--- config.mk ---
export PLATFORM = ihp-sg13g2
export DESIGN_NAME = imem_sync
export DESIGN_NICKNAME = d
export VERILOG_FILES = /design/src/rtl/lc2k_pkg.sv /design/src/rtl/imem_ram.sv /design/src/rtl/imem_sync.sv
export SDC_FILE = /design/constraint.sdc
export NUM_CORES = 2
export LEC_CHECK = 0
export BUFFER_PORTS_ARGS = -buffer_cell sg13g2_buf_2
export CAP_MARGIN = 20
export CELL_PAD_IN_SITES_DETAIL_PLACEMENT = 0
export CELL_PAD_IN_SITES_GLOBAL_PLACEMENT = 2
export CORE_ASPECT_RATIO = 2
export CORE_UTILIZATION = 49
export DETAILED_ROUTE_END_ITERATION = 7
export GPL_TIMING_DRIVEN = 1
export PLACE_DENSITY_LB_ADDON = 0.2
export SETUP_SLACK_MARGIN = 0.4
export SKIP_CTS_REPAIR_TIMING = 1
export SYNTH_ARGS = -nofsm -noshare
export SYNTH_HDL_FRONTEND = slang
export SYNTH_SLANG_ARGS = --single-unit
--- constraint.sdc ---
create_clock -name clk -period 1.8 [get_ports clk]
set_clock_uncertainty 0.05 [all_clocks]
set_input_delay 0.09 -clock clk [delete_from_list [all_inputs] [get_ports clk]]
set_output_delay 0.09 -clock clk [all_outputs]
set_load 0.005 [all_outputs]
--- src/rtl/lc2k_pkg.sv ---
// rtl/lc2k_pkg.sv - shared LC2K constants, opcodes and instruction-memory FSM states
package lc2k_pkg;

  // LC2K halt: opcode 6 in bits 24:22, all other fields zero
  localparam logic [31:0] HALT_WORD_DEFAULT = 32'd25165824;

  typedef enum logic [2:0] {
    OP_ADD  = 3'd0,
    OP_NOR  = 3'd1,
    OP_LW   = 3'd2,
    OP_SW   = 3'd3,
    OP_BEQ  = 3'd4,
    OP_JALR = 3'd5,
    OP_HALT = 3'd6,
    OP_NOOP = 3'd7
  } lc2k_op_e;

  typedef enum logic {
    ST_RUN  = 1'b0,
    ST_LOAD = 1'b1
  } imem_state_e;

  // Packs an LC2K word: opcode[24:22], regA[21:19], regB[18:16], low field[15:0]
  function automatic logic [31:0] lc2k_encode(lc2k_op_e op, logic [2:0] ra,
                                              logic [2:0] rb, logic [15:0] lo);
    return {7'd0, op, ra, rb, lo};
  endfunction

endpackage

--- src/rtl/imem_ram.sv ---
// rtl/imem_ram.sv - single-write, single synchronous-read instruction word storage
module imem_ram #(
  parameter int DEPTH = 64,
  parameter int AW    = $clog2(DEPTH)
) (
  input  logic          clk,
  input  logic          we,
  input  logic [AW-1:0] waddr,
  input  logic [31:0]   wdata,
  input  logic          re,
  input  logic [AW-1:0] raddr,
  output logic [31:0]   rdata
);

  // Contents carry no reset so a program survives rst_n pulses
  logic [31:0] mem [DEPTH];

  // Read-first port: a same-edge write is seen by the following read only
  always_ff @(posedge clk) begin
    if (we) mem[waddr] <= wdata;
    if (re) rdata <= mem[raddr];
  end

endmodule

--- src/rtl/imem_sync.sv ---
// rtl/imem_sync.sv - loadable LC2K instruction memory with valid/ready fetch port
module imem_sync
  import lc2k_pkg::*;
#(
  parameter int          DEPTH     = 64,
  parameter int          PC_W      = 32,
  parameter logic [31:0] HALT_WORD = HALT_WORD_DEFAULT
) (
  input  logic                     clk,
  input  logic                     rst_n,
  input  logic                     loadEn,
  input  logic                     ldValid,
  input  logic [$clog2(DEPTH)-1:0] ldAddr,
  input  logic [31:0]              ldData,
  input  logic                     reqValid,
  output logic                     reqReady,
  input  logic [PC_W-1:0]          pcCurrent,
  output logic                     rspValid,
  input  logic                     rspReady,
  output logic [31:0]              instr,
  output logic                     fault
);

  localparam int AW = $clog2(DEPTH);

  imem_state_e state, state_nxt;
  logic        accept;
  logic        oob;
  logic        rsp_free;
  logic        fault_q;
  logic [31:0] ram_rdata;

  // Response slot can take new data when empty or being drained this cycle
  assign rsp_free = !rspValid || rspReady;
  assign reqReady = (state == ST_RUN) && rsp_free && !loadEn;
  assign accept   = reqValid && reqReady;
  // Compare the whole PC so high bits never alias onto a valid word
  assign oob      = 64'(pcCurrent) >= 64'(DEPTH);

  imem_ram #(.DEPTH(DEPTH), .AW(AW)) u_ram (
    .clk   (clk),
    .we    (state == ST_LOAD && ldValid),
    .waddr (ldAddr),
    .wdata (ldData),
    .re    (accept && !oob),
    .raddr (pcCurrent[AW-1:0]),
    .rdata (ram_rdata)
  );

  // State register and response slot; response is dropped outright on reset
  always_ff @(posedge clk or negedge rst_n) begin
    if (!rst_n) begin
      state    <= ST_RUN;
      rspValid <= 1'b0;
      fault_q  <= 1'b0;
    end else begin
      state <= state_nxt;
      if (accept) begin
        rspValid <= 1'b1;
        fault_q  <= oob;
      end else if (rspReady) begin
        rspValid <= 1'b0;
      end
    end
  end

  // Enter LOAD only once no response is left stranded; leave when loadEn drops
  always_comb begin
    state_nxt = state;
    case (state)
      ST_RUN:  if (loadEn && rsp_free) state_nxt = ST_LOAD;
      ST_LOAD: if (!loadEn)            state_nxt = ST_RUN;
      default: state_nxt = ST_RUN;
    endcase
  end

  // Outputs are zero with no response, so reset clears instr without touching the RAM
  always_comb begin
    instr = 32'd0;
    fault = 1'b0;
    if (rspValid) begin
      fault = fault_q;
      instr = fault_q ? HALT_WORD : ram_rdata;
    end
  end

endmodule

==> qor.yml <==
run_status:
  status: "finished, violations left"
  violations: "negative setup slack"
synthesis:
  synthFlopType: "dfrbpq_1"
  synth_compound_area_share_pct: 1.85
  synthTopCellsByCount: "2,152 x mux2_1, 2,083 x dfrbpq_1, 470 x mux4_1"
  synthMuxAreaShare_pct: 31.7
  ys_top_cells_by_area: "dfrbpq_1 57%, mux2_1 22%, mux4_1 10%"
  yosysMostFrequentCell: "mux2_1"
  ys_ff_latch: 2083
  synth_top_area_share_pct: 56.7
  synthXorXnorAreaFrac_pct: 0
  syn_area_per_cell_um2: 28.0
  ys_types: 37
  ys_seq_area_share_pct: 56.7
  synth_comb_area_leader: "multiplexers"
  synthCells: 6414
  synth.largest_area_cell: "dfrbpq_1"
  ys_warn_count: 1
  syn_area_um2: 180000
  synth-simple-area-share_pct: 3.01
clock_network:
  cts-root-buf: "buf_16"
  cts_buffers: 334
  cts.sinks: 2083
  clk_pin_slew_ns: 0.03
  htree_levels: 6
  clock_latency_ns: 0.44
  clock_path_buffers: 4
  cts_tree: "built"
route:
  wire_per_inst_um: 46.8
  final_antenna_net_count: 0
  drt-vias-per-instance: 6.45
  wl_mm: 454
  via_count: 62500
  drt_iter0_markers: 4501
  route.detailed.drc: 0
  first_pass_iters: 5
floorplan:
  fp.coreArea_um2: 365000
  start_util_pct: 49.2
  ioPinCount: 111
  rows: 226
  die_x_um: 463
  die-height_um: 892
  dieArea_um2: 413000
  taps: 0
global_route:
  grt_overflow: 0
  grt_pass1_vias: 63800
  gr-usage-all-layers_pct: 13.8
  grt_pass1_wl_mm: 619
  grt_max_degree: 9
  grtUsagemetal4_pct: 0.639
  gr-usage-metal2_pct: 37.2
  antenna_found_initial: 19
  metal3_usage_pct: 19.1
  grt-busiest-layer: "Metal2"
cells_and_area:
  finish.instance_area_um2: 223000
  synthToLayoutAreaGrowth_pct: 24.0
  layout-drive-gt1-share_pct: 14.1
  ff_latch_area_um2: 102000
  multiInputGateArea_um2: 65900
  fillers: 16900
  nets: 9725
  final_cells: 9684
pwr:
  cellPowerDensity_nw_per_um2: 545
  p_leak_uw: 10.8
  ir_worst_vdd_v: 0.00954
sta:
  finalSetupViolCount: 1
  drv_slew: 0
  setup_ws_ns: -0.00770
  tightest_slew_ns: 0.762
  max_freq_ghz: 0.553
  tns_ns: -0.00770
  whs_ns: 0.106
  hold_viol: 0
  period_needed_ns: 1.81
  drv_fanout: 0
  slew_headroom_pct: 69.6
  rsz0062_at_grt: "yes"
  fin_crit_sh_pct: 100
flow_run:
  drv_cap: 0
placed_design:
  portBuffers: 110
  post-dp-hpwl_mm: 352
  place_ws_ns: -0.505
  place_congestion: 0.486
  place_area_um2: 203000
  placed_cells: 9190
setup_path:
  startpoint_type: "flop"
  cp.required_ns: 2.08
  critPathCaptureType: "flop"
  crit_type: "flop to flop"
  worstPathMaxFanout: 6
  arrival_ns: 2.09
min_path:
  hold_class: "primary input to flop"
==> stage by stage <==
| stage | power, µW | util, % |
|---|---|---|
| floorplan | 74200 | - |
| global placement | 76600 | 55.4 |
| detailed placement | 76900 | 55.4 |
| CTS | 121000 | 60.0 |
| global route | 124000 | 61.0 |
| finish | 122000 | 61.0 |
==> power by group <==
group / total, µW / switching [µW] / internal (µW)
clock network: 44900 / 15000 / 29900
registers: 68800 / 1320 / 67500
logic: 7800 / 3510 / 4290
total: 122000 / 19800 / 102000
==> area by class of cell <==
cell class,instances,share of cell area [%]
flip-flops and latches,2083,45.8
multi-input cells,3539,29.6
repair buffers,1594,10.3
inverters,17,0.0423
diodes,1,0.00244
clock buffers,370,7.53
tie cells,2080,6.77
==> cell usage in the layout (no fill, tap or decap), types with 31 or more instances in the layout <==
master            n
buf_4           146
dfrbpq_1       2081
dlygate4sd3_1    40
mux2_1         2152
nor2b_1          31
a21oi_1          39
buf_1           643
nand2_1          68
tiehi          2080
nor2_2           47
a22oi_1         118
buf_16          464
a221oi_1         41
buf_8           362
nand2b_1        122
and2_1           59
mux4_1          470
nor2_1           88
o21ai_1         104
nand3_1          70
buf_2           309
==> state kept, by name, summed over array words and instances (netlist names) <==
signal and flops:
rspValid 1, fault_q 1, state 1, u_ram.rdata 32, u_ram.mem 2048
==> logic make-up after synthesis <==
| family | after synthesis |
|---|---|
| muxes | 2622 |
| DFF | 2083 |
| other | 1 |
| AOI/OAI and AO/OA | 315 |
| and+or+nand+nor | 602 |
| buffers and inverters | 791 |
==> per-layer routing <==
layer	routed length, µm	vias to the layer above
Metal5	200	-
Metal4	18300	21
Metal3	174000	1571
Metal2	261000	30700
Metal1	-	30200
==> critical path: stages (launching register included) <==
cell and delay (ns):
dfrbpq_2 0.19, nor2_2 0.06, nand3_1 0.17, or3_1 0.21
buf_8 0.11, buf_16 0.09, a221oi_1 0.48, buf_8 0.22
a21o_1 0.10
==> path summary, 6_finish.rpt <==
kind | startpoint | to | slack (ns) | cells past startpoint
hold / removal | pcCurrent[26] | u_ram.rdata[30] | 0.11 | 8
max in group asynchronous | rst_n | rspValid | 1.11 | 3
setup / recovery | state | u_ram.rdata[9] | -0.008 | 8
setup reg to reg | state | u_ram.rdata[9] | -0.008 | 8
hold reg to reg | u_ram.mem[28][7] | u_ram.mem[28][7] | 0.26 | 1
min in group asynchronous | rst_n | fault_q | 0.57 | 3
No activity file was read; power rests on OpenSTA's default activity.
